--- config.mk ---
export PLATFORM = ihp-sg13g2
export DESIGN_NAME = commit_trace_fifo_flat
export DESIGN_NICKNAME = d
export VERILOG_FILES = /design/src/rtl/commit_trace_fifo_if.sv /design/src/rtl/commit_trace_fifo.sv /design/src/flat_wrapper.sv
export SDC_FILE = /design/constraint.sdc
export NUM_CORES = 1
export LEC_CHECK = 0
export BUFFER_PORTS_ARGS = -buffer_cell sg13g2_buf_2
export CAP_MARGIN = 30
export CORE_MARGIN = 30
export CORE_UTILIZATION = 55
export CTS_CLUSTER_DIAMETER = 60
export CTS_CLUSTER_SIZE = 5
export DETAILED_ROUTE_END_ITERATION = 16
export PLACE_DENSITY = 0.78
export SYNTH_ARGS = -nofsm -noshare
export SYNTH_HDL_FRONTEND = slang
export SYNTH_SLANG_ARGS = --single-unit
--- constraint.sdc ---
create_clock -name clk -period 1.4 [get_ports clk]
set_input_delay 0.07 -clock clk [delete_from_list [all_inputs] [get_ports clk]]
set_output_delay 0.07 -clock clk [all_outputs]
set_load 0.02 [all_outputs]
--- src/rtl/commit_trace_fifo_if.sv ---
// ============================================================================
//  Module      : commit_trace_fifo_if
//  Description : Bundle between the CPU register-file write port, the commit
//                trace FIFO and its consumer.
//                Producer side : rf_we, rf_waddr, rf_wdata, rf_pc
//                Consumer side : trace_valid/trace_ready handshake with
//                                trace_pc, trace_addr, trace_data
//                Status        : count, full, dropped, commits
//                master modport = CPU/consumer side, slave modport = FIFO.
//  Revision    : 1.0 - initial release
// ============================================================================
`default_nettype none

interface commit_trace_fifo_if #(
    parameter int AW = 4
);
    logic          rf_we;
    logic [4:0]    rf_waddr;
    logic [31:0]   rf_wdata;
    logic [31:0]   rf_pc;

    logic          trace_valid;
    logic          trace_ready;
    logic [31:0]   trace_pc;
    logic [4:0]    trace_addr;
    logic [31:0]   trace_data;

    logic [AW:0]   count;
    logic          full;
    logic [15:0]   dropped;
    logic [31:0]   commits;

    modport master (
        output rf_we, rf_waddr, rf_wdata, rf_pc, trace_ready,
        input  trace_valid, trace_pc, trace_addr, trace_data,
        input  count, full, dropped, commits
    );

    modport slave (
        input  rf_we, rf_waddr, rf_wdata, rf_pc, trace_ready,
        output trace_valid, trace_pc, trace_addr, trace_data,
        output count, full, dropped, commits
    );
endinterface

`default_nettype wire

--- src/rtl/commit_trace_fifo.sv ---
// ============================================================================
//  Module      : commit_trace_fifo
//  Description : Retirement log for the multicycle MIPS cpu. Snoops the
//                register-file write port and queues every write to a
//                non-zero register as {pc, reg, value}. A consumer drains the
//                queue through a show-ahead valid/ready handshake.
//  Ports       : clk   - clock, all state updates on the rising edge
//                reset - synchronous active-high reset
//                bus   - commit_trace_fifo_if.slave (rf_* in, trace_* out,
//                        count/full/dropped/commits status out)
//  Revision    : 1.0 - initial release
// ============================================================================
`default_nettype none

module commit_trace_fifo #(
    parameter int DEPTH = 16,
    parameter int AW    = 4
) (
    input  wire logic              clk,
    input  wire logic              reset,
    commit_trace_fifo_if.slave     bus
);

    localparam logic [AW:0] c_depth = (AW+1)'(DEPTH);
    localparam int          c_ew    = 32 + 5 + 32;   // {pc, addr, data}

    // Entry storage; contents are never reset, validity comes from r_count.
    logic [c_ew-1:0] r_mem [DEPTH];

    logic [AW-1:0]   r_wr_ptr;
    logic [AW-1:0]   r_rd_ptr;
    logic [AW:0]     r_count;
    logic [15:0]     r_dropped;
    logic [31:0]     r_commits;

    logic            w_qual;
    logic            w_full;
    logic            w_pop;
    logic            w_push;
    logic            w_drop;
    logic [c_ew-1:0] w_head;

    // Writes to $zero are architecturally invisible and are ignored.
    assign w_qual = bus.rf_we && (bus.rf_waddr != 5'd0);
    assign w_full = (r_count == c_depth);
    // trace_valid is r_count != 0, so ready while empty never pops.
    assign w_pop  = (r_count != '0) && bus.trace_ready;
    // A full FIFO still accepts a write when the head leaves in the same cycle.
    assign w_push = w_qual && (!w_full || w_pop);
    assign w_drop = w_qual && w_full && !w_pop;

    always_ff @(posedge clk) begin
        if (w_push) begin
            r_mem[r_wr_ptr] <= {bus.rf_pc, bus.rf_waddr, bus.rf_wdata};
        end
    end

    always_ff @(posedge clk) begin
        if (reset) begin
            r_wr_ptr  <= '0;
            r_rd_ptr  <= '0;
            r_count   <= '0;
            r_dropped <= '0;
            r_commits <= '0;
        end else begin
            // DEPTH is a power of two, so natural pointer overflow wraps.
            if (w_push) begin
                r_wr_ptr <= r_wr_ptr + 1'b1;
            end
            if (w_pop) begin
                r_rd_ptr <= r_rd_ptr + 1'b1;
            end
            if (w_push && !w_pop) begin
                r_count <= r_count + 1'b1;
            end else if (w_pop && !w_push) begin
                r_count <= r_count - 1'b1;
            end
            if (w_drop && (r_dropped != 16'hFFFF)) begin
                r_dropped <= r_dropped + 16'd1;
            end
            if (w_qual) begin
                r_commits <= r_commits + 32'd1;
            end
        end
    end

    // Show-ahead head; zeroed when empty so stale array contents never leak.
    assign w_head = (r_count != '0) ? r_mem[r_rd_ptr] : '0;

    assign bus.trace_valid = (r_count != '0);
    assign bus.trace_pc    = w_head[68:37];
    assign bus.trace_addr  = w_head[36:32];
    assign bus.trace_data  = w_head[31:0];
    assign bus.count       = r_count;
    assign bus.full        = w_full;
    assign bus.dropped     = r_dropped;
    assign bus.commits     = r_commits;

endmodule

`default_nettype wire

--- src/flat_wrapper.sv ---
// flat-port wrapper written by rule: the top's interface ports become plain ports
module commit_trace_fifo_flat 
#(
    parameter int DEPTH = 16,
    parameter int AW    = 4
)
  (clk, reset, bus_rf_we, bus_rf_waddr, bus_rf_wdata, bus_rf_pc, bus_trace_ready, bus_trace_valid, bus_trace_pc, bus_trace_addr, bus_trace_data, bus_count, bus_full, bus_dropped, bus_commits);
  commit_trace_fifo_if #(.AW(AW)) bus_i ();
  input  wire logic clk;
  input  wire logic reset;
  input wire logic [$bits(bus_i.rf_we)-1:0] bus_rf_we;
  input wire logic [$bits(bus_i.rf_waddr)-1:0] bus_rf_waddr;
  input wire logic [$bits(bus_i.rf_wdata)-1:0] bus_rf_wdata;
  input wire logic [$bits(bus_i.rf_pc)-1:0] bus_rf_pc;
  input wire logic [$bits(bus_i.trace_ready)-1:0] bus_trace_ready;
  output wire logic [$bits(bus_i.trace_valid)-1:0] bus_trace_valid;
  output wire logic [$bits(bus_i.trace_pc)-1:0] bus_trace_pc;
  output wire logic [$bits(bus_i.trace_addr)-1:0] bus_trace_addr;
  output wire logic [$bits(bus_i.trace_data)-1:0] bus_trace_data;
  output wire logic [$bits(bus_i.count)-1:0] bus_count;
  output wire logic [$bits(bus_i.full)-1:0] bus_full;
  output wire logic [$bits(bus_i.dropped)-1:0] bus_dropped;
  output wire logic [$bits(bus_i.commits)-1:0] bus_commits;
  assign bus_i.rf_we = bus_rf_we;
  assign bus_i.rf_waddr = bus_rf_waddr;
  assign bus_i.rf_wdata = bus_rf_wdata;
  assign bus_i.rf_pc = bus_rf_pc;
  assign bus_i.trace_ready = bus_trace_ready;
  assign bus_trace_valid = bus_i.trace_valid;
  assign bus_trace_pc = bus_i.trace_pc;
  assign bus_trace_addr = bus_i.trace_addr;
  assign bus_trace_data = bus_i.trace_data;
  assign bus_count = bus_i.count;
  assign bus_full = bus_i.full;
  assign bus_dropped = bus_i.dropped;
  assign bus_commits = bus_i.commits;
  commit_trace_fifo #(.DEPTH(DEPTH), .AW(AW)) u_core (.clk(clk), .reset(reset), .bus(bus_i));
endmodule
--- ihp-sg13g2_excerpts/config.mk ---
# From ihp-sg13g2/config.mk (excerpt)
# The design's config.mk overrides what is set with ?=.
export DONT_USE_CELLS += \
sg13g2_lgcp_1 \
sg13g2_sighold \
sg13g2_slgcp_1 \
sg13g2_dfrbp_2
export MIN_ROUTING_LAYER    ?= Metal2
export MAX_ROUTING_LAYER    ?= Metal5
--- ihp-sg13g2_excerpts/tech.lef ---
# From ihp-sg13g2/lef/sg13g2_tech.lef (excerpt)
LAYER Metal1
  TYPE ROUTING ;
  DIRECTION HORIZONTAL ;
  PITCH 0.42 ;
  WIDTH 0.16 ;
END Metal1
LAYER Metal2
  TYPE ROUTING ;
  DIRECTION VERTICAL ;
  PITCH 0.48 ;
  WIDTH 0.20 ;
END Metal2
LAYER Metal3
  TYPE ROUTING ;
  DIRECTION HORIZONTAL ;
  PITCH 0.42 ;
  WIDTH 0.20 ;
END Metal3
LAYER Metal4
  TYPE ROUTING ;
  DIRECTION VERTICAL ;
  PITCH 0.48 ;
  WIDTH 0.20 ;
END Metal4
LAYER Metal5
  TYPE ROUTING ;
  DIRECTION HORIZONTAL ;
  PITCH 0.42 ;
  WIDTH 0.20 ;
END Metal5
# From ihp-sg13g2/lef/sg13g2_stdcell.lef (excerpt)
SITE CoreSite
  CLASS CORE ;
  SIZE 0.48 BY 3.78 ;
END CoreSite
--- ihp-sg13g2_excerpts/setRC.tcl ---
# From ihp-sg13g2/setRC.tcl (excerpt)
# Resistance in kohm and capacitance in pF, per um of wire. Final timing uses extracted values instead.
set_layer_rc -layer Metal2 -resistance 2.53519E-03 -capacitance 1.69121E-04
set_layer_rc -layer Metal3 -resistance 1.54329E-03 -capacitance 1.82832E-04
set_layer_rc -layer Metal4 -resistance 6.31424E-04 -capacitance 1.66454E-04
set_layer_rc -layer Metal5 -resistance 6.84051E-04 -capacitance 8.57431E-05
set_wire_rc -signal -resistance 2.07259E-03 -capacitance 1.73072E-04
set_wire_rc -clock -resistance 2.48603E-03 -capacitance 1.44812E-04
--- ihp-sg13g2_excerpts/cells.lib ---
/* Parts of the Liberty data used for synthesis and timing (excerpt, values as in the source).
   Cells: for some kinds of gate, the type with the most instances after synthesis of run 1. It also
   covers part of the worst setup path after synthesis of run 1. Delay tables are given for some
   arcs of that path. The other tables are samples, cut to their first index points. Other cells,
   attributes and tables are omitted. */
/* ihp-sg13g2/lib/sg13g2_stdcell_typ_1p20V_25C.lib */
library (sg13g2_stdcell_typ_1p20V_25C) {
  delay_model : table_lookup;
  capacitive_load_unit (1,pf);
  leakage_power_unit : "1pW";
  time_unit : "1ns";
  voltage_unit : "1V";
  nom_temperature : 25;
  nom_voltage : 1.2;
  operating_conditions (sg13g2_stdcell_typ_1p20V_25C) {
    process : 1;
    temperature : 25;
    voltage : 1.2;
  }
  power_lut_template (POWER_7x7ds1) {
    variable_1 : input_transition_time;
    variable_2 : total_output_net_capacitance;
  }
  lu_table_template (TIMING_DELAY_7x7ds1) {
    variable_1 : input_net_transition;
    variable_2 : total_output_net_capacitance;
  }
  power_lut_template (passive_POWER_7x1ds1) {
    variable_1 : input_transition_time;
  }
  cell (sg13g2_buf_1) {
    area : 7.2576;
    cell_leakage_power : 110.317;
    pin (X) {
      direction : "output";
      function : "A";
    }
    pin (A) {
      direction : "input";
      capacitance : 0.00226339;
    }
  }
  cell (sg13g2_buf_4) {
    area : 14.5152;
    pin (X) {
      direction : "output";
      function : "A";
      timing () {
        related_pin : "A";
        timing_sense : positive_unate;
        timing_type : combinational;
        cell_fall (TIMING_DELAY_7x7ds1) {
          index_1 ("0.0186, 0.0966, 0.174, 0.3294, 0.6408, 1.263, 2.5074");
          index_2 ("0.001, 0.0936, 0.156, 0.2592, 0.432, 0.72, 1.2");
          values ( \
            "0.0624446, 0.126646, 0.162059, 0.219971, 0.3164, 0.47678, 0.744084", \
            "0.0998451, 0.165055, 0.200625, 0.258456, 0.354944, 0.515315, 0.782426", \
            "0.124525, 0.191821, 0.227359, 0.285247, 0.381483, 0.541902, 0.809068", \
            "0.159644, 0.231784, 0.267445, 0.325087, 0.421314, 0.581694, 0.848629", \
            "0.206049, 0.287523, 0.324136, 0.381138, 0.476863, 0.636349, 0.903047", \
            "0.260422, 0.356317, 0.393672, 0.451581, 0.546171, 0.704788, 0.970741", \
            "0.316414, 0.433542, 0.476436, 0.536923, 0.632485, 0.792146, 1.05667" \
          );
        }
      }
    }
    pin (A) {
      direction : "input";
      capacitance : 0.00370215;
    }
  }
  cell (sg13g2_dfrbpq_1) {
    area : 48.9888;
    cell_leakage_power : 510.516;
    pin (Q) {
      direction : "output";
      function : "IQ";
    }
    pin (CLK) {
      direction : "input";
      capacitance : 0.00276968;
      internal_power () {
        rise_power (passive_POWER_7x1ds1) {
          index_1 ("0.0186, 0.0966");
          values ( \
            "0.0110468, 0.0106605" \
          );
        }
      }
    }
    pin (D) {
      direction : "input";
      capacitance : 0.00141962;
    }
    pin (RESET_B) {
      direction : "input";
      capacitance : 0.00508666;
    }
    ff (IQ,IQN) {
      clear : "RESET_B'";
      clocked_on : "CLK";
      next_state : "D";
    }
  }
  cell (sg13g2_mux2_1) {
    area : 18.144;
    cell_leakage_power : 246.339;
    pin (X) {
      direction : "output";
      function : "(!S*A0)+(S*A1)";
      internal_power () {
        related_pin : "S";
        rise_power (POWER_7x7ds1) {
          index_1 ("0.0186, 0.0966, 0.174");
          index_2 ("0.001, 0.0234");
          values ( \
            "0.00907677, 0.00945737", \
            "0.00898543, 0.00934673", \
            "0.00895423, 0.00924473" \
          );
        }
      }
    }
    pin (A0) {
      direction : "input";
      capacitance : 0.00278055;
    }
    pin (A1) {
      direction : "input";
      capacitance : 0.00288461;
    }
    pin (S) {
      direction : "input";
      capacitance : 0.00505031;
    }
  }
  cell (sg13g2_nor2b_2) {
    area : 12.7008;
    pin (Y) {
      direction : "output";
      function : "!(A+!B_N)";
      timing () {
        related_pin : "B_N";
        timing_sense : positive_unate;
        timing_type : combinational;
        cell_rise (TIMING_DELAY_7x7ds1) {
          index_1 ("0.0186, 0.0966, 0.174, 0.3294, 0.6408, 1.263, 2.5074");
          index_2 ("0.001, 0.0468, 0.078, 0.1296, 0.216, 0.36, 0.6");
          values ( \
            "0.0785573, 0.213982, 0.30378, 0.452294, 0.700361, 1.11411, 1.80351", \
            "0.116584, 0.252127, 0.34221, 0.490906, 0.739416, 1.15316, 1.84362", \
            "0.14183, 0.278166, 0.368214, 0.51686, 0.765546, 1.17908, 1.86885", \
            "0.178896, 0.316831, 0.406917, 0.555457, 0.803968, 1.21797, 1.90772", \
            "0.230183, 0.372619, 0.462722, 0.611102, 0.859727, 1.27363, 1.96328", \
            "0.299348, 0.451771, 0.541562, 0.690273, 0.938432, 1.35275, 2.04218", \
            "0.39223, 0.563752, 0.653312, 0.801278, 1.05065, 1.46385, 2.15312" \
          );
        }
      }
    }
    pin (A) {
      direction : "input";
      capacitance : 0.00567165;
    }
    pin (B_N) {
      direction : "input";
      capacitance : 0.00268047;
    }
  }
}
After elaboration in Yosys (flattened, before gate mapping) --
Memories as Yosys holds them, arrays and structs flattened. A register that Yosys moved wholly into a read port is not among the register bits. Cells that the tools add are included.
Operators by class: $add $sub $neg 6, mux-type cells 7, equal/unequal tests 2, reduce and logical (&&, ||, !) cells 15
Operators by type and width (count):
- 69-bit two-way mux | 1
- 32-bit by 1-bit adder with 32-bit output (second input constant) | 1
- 16-bit by 1-bit adder with 16-bit output (second input constant) | 1
- 16-bit != test (second input constant) | 1
- 5-bit two-way mux | 2
- 5-bit nonzero test | 2
- 4-bit by 1-bit adder with 4-bit output (second input constant) | 2
- 1-bit logical AND | 8
- 4-bit two-way mux | 2
- 5-bit by 1-bit adder with 5-bit output (second input constant) | 1
- 5-bit == test (second input constant) | 1
- 5-bit by 1-bit subtractor with 5-bit output (second input constant) | 1
- 1-bit logical NOT | 3
- 1-bit two-way mux | 2
- 2-bit nonzero test | 1
- 1-bit logical OR | 1
Storage, ports and cells: bits of input ports 73, logic and storage cells 36, flip-flop bits (word level) 61, memories 1, bits in writable memories 1104
Memories:
- u_core.r_mem | words 16, bits a word 69, read ports 1, clocked after Yosys merged registers in 1, wr ports 1, line commit_trace_fifo.sv:28 | logic [c_ew-1:0] r_mem [DEPTH];

Logic depth before layout (Yosys ltp) --
Gate-level depths: netlist of run 1.
depth after elaboration 8, gate-level depth with buffers 12

Least setup slack after synthesis of run 1 --
OpenSTA, ideal clock, no wires.
kind register to register, start register u_core.r_count[1] (netlist: u_core.bus.count[1]), end memory u_core.r_mem[14][58] (netlist bit), data arrival time 1.495 ns, required time 1.282 ns, path slack -0.212 ns, period minus slack after synthesis 1.612 ns, cell stages (with the launch flop) 13, path buffers 7, path through dfrbpq_1 -> buf_8 -> nor4_1 -> buf_4 -> a221oi_1 -> buf_4 -> nor2b_2 -> buf_8 -> nand4_1 -> buf_8 -> buf_16 -> buf_16 -> mux2_1
Between the ends: longest elaborated chain between the ends 6, elaborated cells on any way between the ends 8, those cells by class 1 x eq/ne; 2 x mux; 5 x reduce/logical
Ends and longest elaborated chain:
- start, declared | line commit_trace_fifo.sv:32 | logic [AW:0] r_count;
- start signal, assigned | line commit_trace_fifo.sv:74 | r_count <= r_count + 1'b1;
- start signal, assigned | line commit_trace_fifo.sv:76 | r_count <= r_count - 1'b1;
- 5-bit == test / 5-bit nonzero test (equally long branches) | line commit_trace_fifo.sv:45, commit_trace_fifo.sv:47
- 1-bit logical NOT / 1-bit logical AND (equally long branches) | line commit_trace_fifo.sv:49, commit_trace_fifo.sv:47
- 1-bit logical OR * | line commit_trace_fifo.sv:49 | assign w_push = w_qual && (!w_full || w_pop);
- 1-bit logical AND * | line commit_trace_fifo.sv:49
- 1-bit two-way mux * | line commit_trace_fifo.sv:53 | if (w_push) begin
- 1-bit two-way mux (not written as such) * | line commit_trace_fifo.sv:54 | r_mem[r_wr_ptr] <= {bus.rf_pc, bus.rf_waddr, bus.rf_wdata};
- end, declared | line commit_trace_fifo.sv:28
Every way passes the cells marked *; elsewhere a longest branch is shown, timed or not.

Cells and area after synthesis of run 1, for the excerpt's cell types --
Instances and area:
- dfrbpq_1 | count 1169, area 57267.9 µm²
- mux2_1 | count 1119, area 20303.1 µm²
- buf_1 | count 252, area 1828.9 µm²
- buf_4 | count 11, area 159.7 µm²
- nor2b_2 | count 1, area 12.7 µm²
- other types (28) | count 869, area 20655.1 µm²
- total | count 3421, area 100227.5 µm²

Cell delays on the worst setup path before layout of run 1 --
OpenSTA, ideal clock, no wires.
Launch: kind register to register, launch clock arrival 0.0000 ns
Arc by arc:
- dfrbpq_1 | pins CLK->Q, edges rise->rise, slew at the input 0.0000 ns, load 0.0287 pF, cell delay 0.2272 ns
- buf_8 | pins A->X, edges rise->rise, slew at the input 0.1244 ns, load 0.0254 pF, cell delay 0.1123 ns
- nor4_1 | pins B->Y, edges rise->fall, slew at the input 0.0310 ns, load 0.0036 pF, cell delay 0.0417 ns
- buf_4 | pins A->X, edges fall->fall, slew at the input 0.0326 ns, load 0.0249 pF, cell delay 0.0858 ns
- a221oi_1 | pins B2->Y, edges fall->rise, slew at the input 0.0342 ns, load 0.0039 pF, cell delay 0.1386 ns
- buf_4 | pins A->X, edges rise->rise, slew at the input 0.1183 ns, load 0.0166 pF, cell delay 0.1339 ns
- nor2b_2 | pins B_N->Y, edges rise->rise, slew at the input 0.0381 ns, load 0.0087 pF, cell delay 0.1109 ns
- buf_8 | pins A->X, edges rise->rise, slew at the input 0.0621 ns, load 0.0242 pF, cell delay 0.0861 ns
- nand4_1 | pins D->Y, edges rise->fall, slew at the input 0.0275 ns, load 0.0084 pF, cell delay 0.1450 ns
- buf_8 | pins A->X, edges fall->fall, slew at the input 0.1311 ns, load 0.0589 pF, cell delay 0.1323 ns
- buf_16 | pins A->X, edges fall->fall, slew at the input 0.0409 ns, load 0.0618 pF, cell delay 0.0846 ns
- buf_16 | pins A->X, edges fall->fall, slew at the input 0.0281 ns, load 0.0500 pF, cell delay 0.0764 ns
- mux2_1 | pins S->X, edges fall->rise, slew at the input 0.0256 ns, load 0.0014 pF, cell delay 0.1198 ns
End of the path: data arrival time 1.4946 ns, required time 1.2822 ns, path slack -0.2124 ns

==> out/qor.yml, run 1 <==
outcome: "complete, but fails checks"
violations: "max-fanout violations, negative setup slack"
fp.dieH_um: 487
clockBufferDepth: 4
ant_nets: 0
design_area_mm2: 0.140
synthSimpleGateAreaFrac: 0.0249
grt_pass1_vias: 37103
rsz0062_at_grt: "yes"
rows: 112
placed_area_mm2: 0.113
clock_latency_ps: 440
post_drt_wl_per_cell_um: 42.5
synthXorXnorAreaFrac: 0.00391
firstDrtPassIters: 5
drt_iter0_drc: 2168
switchingPower_uw: 22700
worst_hold_slack_ps: 118
drt-vias-per-instance: 6.50
cp-endpoint: "bus_trace_pc[31]"
setup_viol: 1182
gp_congestion: 0.488
fanout_violations: 1
cts-buffers-inserted: 318
clkPwrFrac: 0.415
fill_cells: 5487
static-leakage-power_uw: 4.21
setup_slack_ps: -407
worstPathRequired_ps: 1330
syn_area_mm2: 0.100
hold_path.class: "in2reg"
core_mm2: 0.180
ioPinCount: 197
r2r_setup_slack_ps: -350
power_frac_seq: 0.434
arrival_ps: 1740
dieArea_mm2: 0.237
dp_hpwl_um: 135000
grt_remaining_overflow: 0
drt-total-wl_um: 235000
ys_types: 33
synth_mux_area_frac: 0.334
vias: 35855
ys_ff_latch: 1169
maxSlewViolCount: 0
p_comb_frac: 0.150
fin_total_pwr_uw: 118000
tightest_slew_ps: 309
synth_comb_area_leader: "multiplexers"
cts_tree: "built"
synthCells: 3421
powerDensity_mw_per_mm2: 844
htree_levels: 6
cts_num_sinks: 1169
final.period_utilization: 1.29
layout-drive-gt1-share: 0.190
portBuffers: 196
start_kind: "register"
rr_worst_depth: 11
max_freq_ghz: 0.554
slew_headroom: 0.877
fin_skew_ps: 15.7
r2r_start: "u_core.bus.count[2]"
intPower_uw: 95100
seq_area_frac_synth: 0.571
area_delta_synth_final_pct: 39.2
num-nets-final: 5563
dr_wl_metal3_um: 88500
dr_wl_metal4_um: 9920
tap_cells: 0
root_buffer: "buf_16"
diodes: 0
timing.rr.end: "u_core.r_mem[10][66]"
antenna_found_initial: 2
drc: 0
avgSynthCellArea_um2: 29.3
synth_compound_gate_area_share: 0.00538
critPathMaxFanout: 8
die_x_um: 487
clk_pin_slew_ps: 20
grt_max_degree: 17
initial_core_util: 0.555
end_kind: "primary output"
timing_worst_setup_path_type: "reg2out"
maxCapViolCount: 0
period_needed_ps: 1810
sw_frac_of_total: 0.193
metal2_length_um: 136000
grtUsageTotal: 0.114
grt_pass1_wl_um: 312000
yosysWarnings: 1
vdd_drop_max_uv: 12600
hold_viol: 0
[routing by layer]
| layer | vias up | part of all wire | global-route usage |
|---|---|---|---|
| Metal2 | 17860 | 0.58 | 0.299 |
| Metal5 | - | 0.000013 | 0 |
| Metal4 | 2 | 0.042 | 0.00387 |
| Metal3 | 1054 | 0.38 | 0.165 |
| Metal1 | 16939 | - | - |
[stage by stage]
stage,utilization,std cells,TNS (ps),setup slack [ps]
after CTS,0.756,5475,-174700,-519
after global routing,0.773,5519,-349630,-666
after detailed placement,0.628,4986,-286170,-364
final,0.773,5519,-253940,-407
after global placement,0.628,4986,-280100,-342
after floorplan,-,4589,-25020,-119
[synthesized netlist by cell type]
master,number,area share
dfrbpq_1,1169,0.57
nand2b_1,2,0.00018
buf_16,29,0.013
and3_1,2,0.00025
or2_1,3,0.00027
nor3_1,10,0.00091
a21o_1,5,0.00063
nand3_1,23,0.0021
nor4_2,3,0.00065
nor2b_1,17,0.0015
nor4_1,10,0.0011
buf_4,11,0.0016
xnor2_1,20,0.0029
nor2_1,49,0.0035
tiehi,1,0.000072
a221oi_1,4,0.00058
nand2_1,31,0.0022
buf_2,15,0.0014
xor2_1,7,0.0010
nor2b_2,1,0.00013
a21oi_1,24,0.0022
nand2_2,1,0.00011
o21ai_1,22,0.0020
mux4_1,345,0.13
inv_1,21,0.0011
nand3b_1,2,0.00025
and4_1,6,0.00087
nand4_1,13,0.0014
buf_8,107,0.025
mux2_1,1119,0.20
buf_1,252,0.018
or3_1,16,0.0020
and2_1,81,0.0073
[critical path, stage by stage, from the launching register on]
cell	delay, ps
dfrbpq_2	200
buf_8	90
buf_16	90
buf_16	90
buf_16	90
buf_2	90
mux4_1	230
mux4_1	240
and2_1	120
buf_8	80
[final cells by class]
class	count	area (um2)	area share
multi-input combinational	1816	36900	0.265
clock inverter	7	38.1	0.000273
timing repair buffer	995	21300	0.153
tie	1169	8480	0.0608
clock buffer	342	15400	0.110
sequential	1169	57300	0.410
inverter	21	114	0.000819
[power by group through the flow]
stage	logic [uW]	registers, uW	clock network, uW
after CTS	16300	50900	48300
after detailed placement	14200	51200	0
after global routing	18700	51300	50300
final	17700	51200	48900
after floorplan	9390	50700	0
after global placement	14100	51100	0
[placed cells by master (no fill, tap or decap), types with 49 or more instances in the layout]
cell type | Yosys | layout
dfrbpq_1 | 1169 | 1163
nor2_1 | 49 | 49
buf_8 | 107 | 193
buf_2 | 15 | 195
buf_16 | 29 | 594
mux4_1 | 345 | 345
tiehi | 1 | 1169
buf_1 | 252 | 254
mux2_1 | 1119 | 1119
and2_1 | 81 | 64
dlygate4sd3_1 | 0 | 70
[cell families (layout without fill, tap and decap cells)]
group / Yosys count / after routing
mux: 1464 / 1464
other cells: 1 / 1169
buf+inv: 435 / 1365
simple gates: 270 / 270
compound gates: 55 / 55
xor+xnor: 27 / 27
flops: 1169 / 1169
[sequential cells by signal (all words and copies together), names as in the netlist, named ones only]
name and cells:
u_core.r_mem 1104, u_core.bus.commits 32, u_core.bus.dropped 16, u_core.bus.count 5, u_core.r_rd_ptr 4, u_core.r_wr_ptr 4
[timing repair]
item | 4_1_cts | 5_1_grt
gates resized for setup | 448 | 249
pin swaps | 49 | 19
setup buffers | 73 | 52
setup endpoints to repair | 1166 | 1205
hold buffers | 70 | 0
endpoints found under the hold margin | 771 | 0
[worst min path at each step]
| stage | from | end | cells after the start |
|---|---|---|---|
| 5_1_grt | bus_rf_waddr[0] | u_core.r_mem[2][32] | 4 |
| 3_3_place_gp | reset | u_core.bus.dropped[14] | 2 |
| 6_report | bus_rf_we | u_core.bus.count[3] | 7 |
| 2_1_floorplan | bus_trace_ready | u_core.bus.count[4] | 2 |
| 4_1_cts | bus_rf_we | u_core.bus.count[3] | 7 |
| 3_5_place_dp | reset | u_core.bus.dropped[12] | 2 |
Note: power is estimated with default switching activity, not from simulation.
==> inputs of run 2 (changes only) <==
--- a/config.mk
+++ b/config.mk
@@ -6,13 +6,14 @@
 export NUM_CORES = 1
 export LEC_CHECK = 0
 export BUFFER_PORTS_ARGS = -buffer_cell sg13g2_buf_2
-export CAP_MARGIN = 30
+export CAP_MARGIN = 40
 export CORE_MARGIN = 30
 export CORE_UTILIZATION = 55
 export CTS_CLUSTER_DIAMETER = 60
 export CTS_CLUSTER_SIZE = 5
 export DETAILED_ROUTE_END_ITERATION = 16
 export PLACE_DENSITY = 0.78
+export SKIP_LAST_GASP = 1
 export SYNTH_ARGS = -nofsm -noshare
 export SYNTH_HDL_FRONTEND = slang
 export SYNTH_SLANG_ARGS = --single-unit
==> run 2 against run 1 <==
Against the previous run: the flow still finishes with violations (max-fanout violations, negative setup slack); sequential share of layout area grew 0.27 points; register-to-register slack got worse by 20 ps; global-route usage fell by 0.15 points; die area stayed put; hold slack better by 83 ps; final cell count up 0.11%; clock power is essentially flat; maximum frequency shrank 2.9%; via count about the same; utilization down 0.51 points; sequential power hardly changed; critical path depth is the same; critical endpoint is now bus_trace_pc[1].
==> out/qor.yml, run 2 (synthesized netlist as in run 1, its figures left out) <==
cts_num_sinks: 1169
core_mm2: 0.180
worstPathRequired_ps: 1330
diodes: 0
firstDrtPassIters: 5
end_kind: "primary output"
drt_iter0_drc: 2292
path_common_cell: "buf_16"
dr_wl_metal4_um: 10700
grt_pass1_wl_um: 308000
layout-drive-gt1-share: 0.186
layout_commonest_cell: "tiehi"
dieArea_mm2: 0.237
rows: 112
design_area_mm2: 0.139
maxCapViolCount: 0
arrival_ps: 1790
use_metal4: 0.00373
crit_chain: "buf_8 -> buf_16 -> buf_16 -> buf_16 -> buf_16 -> mux4_1 -> mux4_1 -> and2_1 -> buf_8"
largest_register_ffs: 1104
rr_worst_depth: 12
dp_slack_ps: -364
vdd_drop_max_uv: 16400
post_drt_wl_per_cell_um: 42.2
grt_busiest_layer: "Metal2"
fin_cells: 5525
clockBufferDepth: 4
worst_hold_slack_ps: 201
r2r_start: "u_core.bus.count[2]"
gp_congestion: 0.488
whs_path_depth: 3
antenna_found_initial: 1
num-nets-final: 5569
portBuffers: 196
fp.dieH_um: 487
start_kind: "register"
final.period_utilization: 1.33
static-leakage-power_uw: 4.24
hp-start: "reset"
slowest_stage: "dfrbpq_2"
grt_remaining_overflow: 0
tap_cells: 0
max_stage_delay_ps: 260
root_buffer: "buf_16"
ant_nets: 0
area_delta_synth_final_pct: 38.3
grtUsageTotal: 0.112
clk_pin_slew_ps: 20
drc: 0
cts_tree: "built"
grtUsagemetal2: 0.294
period_needed_ps: 1860
tightest_slew_ps: 271
setup_viol: 1183
outcome: "complete, but fails checks"
final_cell_mix: "tiehi, dfrbpq_1, mux2_1"
hold_viol: 0
htree_levels: 6
initial_core_util: 0.555
fanout_violations: 1
placed_area_mm2: 0.113
die_x_um: 487
dr_wl_metal3_um: 88100
vias: 35866
metal2_length_um: 134000
fill_cells: 5571
placed_cells_incl_taps: 4986
slew_headroom: 0.892
fin_total_pwr_uw: 117000
violations: "max-fanout violations, negative setup slack"
grt_pass1_vias: 36938
maxSlewViolCount: 0
rsz0062_at_grt: "yes"
cts-buffers-inserted: 318
clock_latency_ps: 430
grt_use_metal3: 0.164
dp_hpwl_um: 135000
drt-vias-per-instance: 6.49
hold_path.class: "in2reg"
ioPinCount: 197
powerDensity_mw_per_mm2: 846
timing_worst_setup_path_type: "reg2out"
drt-total-wl_um: 233000
setup_slack_ps: -461
fin_skew_ps: 14.0
grt_max_degree: 17
max_freq_ghz: 0.537
critPathMaxFanout: 6
regMostFlops: "u_core.r_mem"
## run 2: changes by cell type in the layout (fill, tap and decap cells not counted), sizes merged
cell / previous run / this run
buf: 1267 / 1271
dlygate4sd3: 70 / 72
## run 2: repair_timing
action                                   CTS  global route
setup buffers                             73            62
endpoints found under the setup margin  1166          1205
pin swaps                                 48            22
endpoints found under the hold margin    771             8
hold buffers                              70             2
gates resized for setup                  434           165
## run 2: worst max-delay path: cells and delay by family, from the launching register on
family / cells / cell delay, ps
buffers and inverters: 6 / 490
DFF: 1 / 260
muxes: 2 / 490
and+or+nand+nor: 1 / 110
## run 2: layer usage
layer	part of all wire	vias up
Metal5	0.00023	-
Metal2	0.58	17792
Metal3	0.38	1124
Metal4	0.046	9
Metal1	-	16941
## run 2: worst paths after layout
check                                              end  slack (ps)
worst max register to register    u_core.r_mem[14][39]        -370
worst min register to register     u_core.r_mem[1][62]         310
worst max-delay path                   bus_trace_pc[1]        -460
worst min-delay path            u_core.bus.dropped[12]         200
## run 2: metrics by stage
stage | utilization | setup TNS [ps]
floorplan | - | -25020
global placement | 0.628 | -280100
detailed placement | 0.628 | -286170
CTS | 0.756 | -176480
global route | 0.768 | -416330
finish | 0.768 | -280220
## run 2: final cells by class
class                   count  area [um2]  area share
repair buffers           1001       20400       0.147
clock inverters             7        38.1    0.000275
multi-input cells        1816       36900       0.266
inverters                  21         114    0.000824
flip-flops and latches   1169       57300       0.413
tie cells                1169        8480      0.0612
clock buffers             342       15400       0.111
## run 2: report_power, final
group          switching (uW)  internal (uW)
clock                   13700          35100
sequential               1460          49700
combinational            7430           9800
==> inputs of run 3 (changes only) <==
==> constraint.sdc (replaced) <==
create_clock -name clk -period 1.6 [get_ports clk]
set_input_delay 0.08 -clock clk [delete_from_list [all_inputs] [get_ports clk]]
set_output_delay 0.08 -clock clk [all_outputs]
set_load 0.02 [all_outputs]
==> run 3 against run 2 <==
Against the previous run: the run still ends with max-fanout violations, negative setup slack unresolved; design area down 1.9%; clock-buffer cell count down 2; sequential power down 13%; register-to-register slack better by 330 ps; routed wire length down 11%; flip-flop and latch count unchanged; combinational power down 17%; worst setup slack better by 250 ps; sequential share of layout area up 0.80 points; clock skew down 5.0 ps; via count down 6.0%; critical path depth down 2; largest power group unchanged; highest routed layer is now Metal4.
==> out/qor.yml, run 3 (synthesized netlist as in run 1, its figures left out) <==
firstDrtPassIters: 5
clockBufferDepth: 4
outcome: "complete, but fails checks"
dr_wl_metal3_um: 84200
rsz0062_at_grt: "yes"
crit_chain: "buf_8 -> buf_1 -> buf_8 -> mux4_1 -> mux4_1 -> and2_1 -> buf_2"
multi_input_area_mm2: 0.0369
crit_buf_inv: 4
clk_pin_slew_ps: 20
whs_path_depth: 4
path_depth: 7
drt-total-wl_um: 207000
initial_core_util: 0.555
vias: 33714
r2r_setup_slack_ps: -40
regMostFlops: "u_core.r_mem"
cts-buffers-inserted: 318
setup_slack_ps: -207
worstPathRequired_ps: 1520
htree_levels: 6
arrival_ps: 1730
grt_remaining_overflow: 0
start_kind: "register"
powerDensity_mw_per_mm2: 746
dr_wl_metal4_um: 4320
num-nets-final: 5535
grtUsageTotal: 0.102
core_mm2: 0.180
dp_slack_ps: -240
critPathMaxFanout: 8
critical-path-top-delay-family: "multiplexers"
grt_max_degree: 17
post_drt_wl_per_cell_um: 37.7
timing.rr.end: "u_core.r_mem[14][18]"
violations: "max-fanout violations, negative setup slack"
fill_cells: 5853
ioPinCount: 197
die_x_um: 487
grt_pass1_vias: 35639
hp-start: "bus_rf_waddr[4]"
cts_num_sinks: 1169
dieArea_mm2: 0.237
final.period_utilization: 1.13
setup_viol: 109
dp_hpwl_um: 133000
slowest_stage: "mux4_1"
antenna_found_initial: 0
maxCapViolCount: 0
max_stage_delay_ps: 290
largest_register_ffs: 1104
timing_worst_setup_path_type: "reg2out"
drt_iter0_drc: 1696
maxSlewViolCount: 0
worst_hold_slack_ps: 136
grt_pass1_wl_um: 284000
layout-drive-gt1-share: 0.178
layout_commonest_cell: "tiehi"
final_cell_mix: "tiehi, dfrbpq_1, mux2_1"
ant_nets: 0
slew_headroom: 0.872
root_buffer: "buf_16"
cts_tree: "built"
clock_latency_ps: 420
max_freq_ghz: 0.553
hold_viol: 0
drc: 0
fanout_violations: 1
fin_skew_ps: 9.02
vdd_drop_max_uv: 13000
portBuffers: 196
hold_path.class: "in2reg"
rr_worst_depth: 12
drt-vias-per-instance: 6.14
fp.dieH_um: 487
diodes: 0
cp-endpoint: "bus_trace_pc[5]"
static-leakage-power_uw: 4.31
metal2_length_um: 118000
tightest_slew_ps: 321
area.sequential_mm2: 0.0573
period_needed_ps: 1810
rows: 112
r2r_start: "u_core.bus.count[4]"
gp_congestion: 0.482
tap_cells: 0
end_kind: "primary output"
area_delta_synth_final_pct: 35.7
==> run 3: changes by cell type in the layout (fill, tap and decap cells not counted), moves of 6 or more <==
cell    change
buf_16     -57
buf_1      +12
buf_8      -21
and2_2      -6
and2_1      +6
buf_4      +17
buf_2      +15
==> run 3: worst min path at each step <==
stage               slack [ps]                     end
finish                     140    u_core.r_mem[13][36]
global route                50  u_core.bus.commits[10]
CTS                         40   u_core.bus.commits[7]
detailed placement         280      u_core.r_mem[5][0]
global placement           280     u_core.r_mem[0][59]
floorplan                  270     u_core.bus.count[4]
==> run 3: where the power goes <==
part           internal [uW]  switching, uW  total (uW)
clock                  30700          11800       42400
sequential             43500           1130       44600
combinational           8170           6160       14300
total                  82400          19000      101000
==> run 3: layout make-up <==
type | count | share of cell area
clock buffers | 340 | 0.113
inverters | 21 | 0.000840
flip-flops and latches | 1169 | 0.421
tie cells | 1169 | 0.0624
repair buffers | 967 | 0.131
clock inverters | 9 | 0.000374
multi-input cells | 1816 | 0.272
==> run 3: through the flow <==
stage / area, um2 / power (uW) / std cells / utilization / TNS (ps)
2_1_floorplan: 109000 / 52600 / 4589 / - / 0
3_5_place_dp: 113000 / 56900 / 4964 / 0.624 / -54080
6_report: 136000 / 101000 / 5491 / 0.754 / -7320
4_1_cts: 131000 / 100000 / 5407 / 0.727 / -14910
5_1_grt: 136000 / 104000 / 5491 / 0.754 / -65390
3_3_place_gp: 113000 / 56700 / 4964 / 0.624 / -61310
==> run 3: tightest hold or removal path, cell delays in order <==
cell and delay, ps:
buf_2 70, buf_1 80, buf_1 150, mux2_1 140
==> run 3: routing by layer <==
layer / track usage / share of wire / vias to the layer above
Metal4: 0.000592 / 0.021 / 0
Metal5: 0 / 0 / -
Metal3: 0.161 / 0.41 / 575
Metal1: - / - / 16882
Metal2: 0.255 / 0.57 / 16257
==> run 3: timing repair <==
action / in CTS / in global routing
hold buffers: 70 / 0
setup buffers: 24 / 88
resized for setup: 194 / 314
hold endpoints to repair: 637 / 0
pin swaps: 19 / 12
endpoints found under the setup margin: 518 / 999
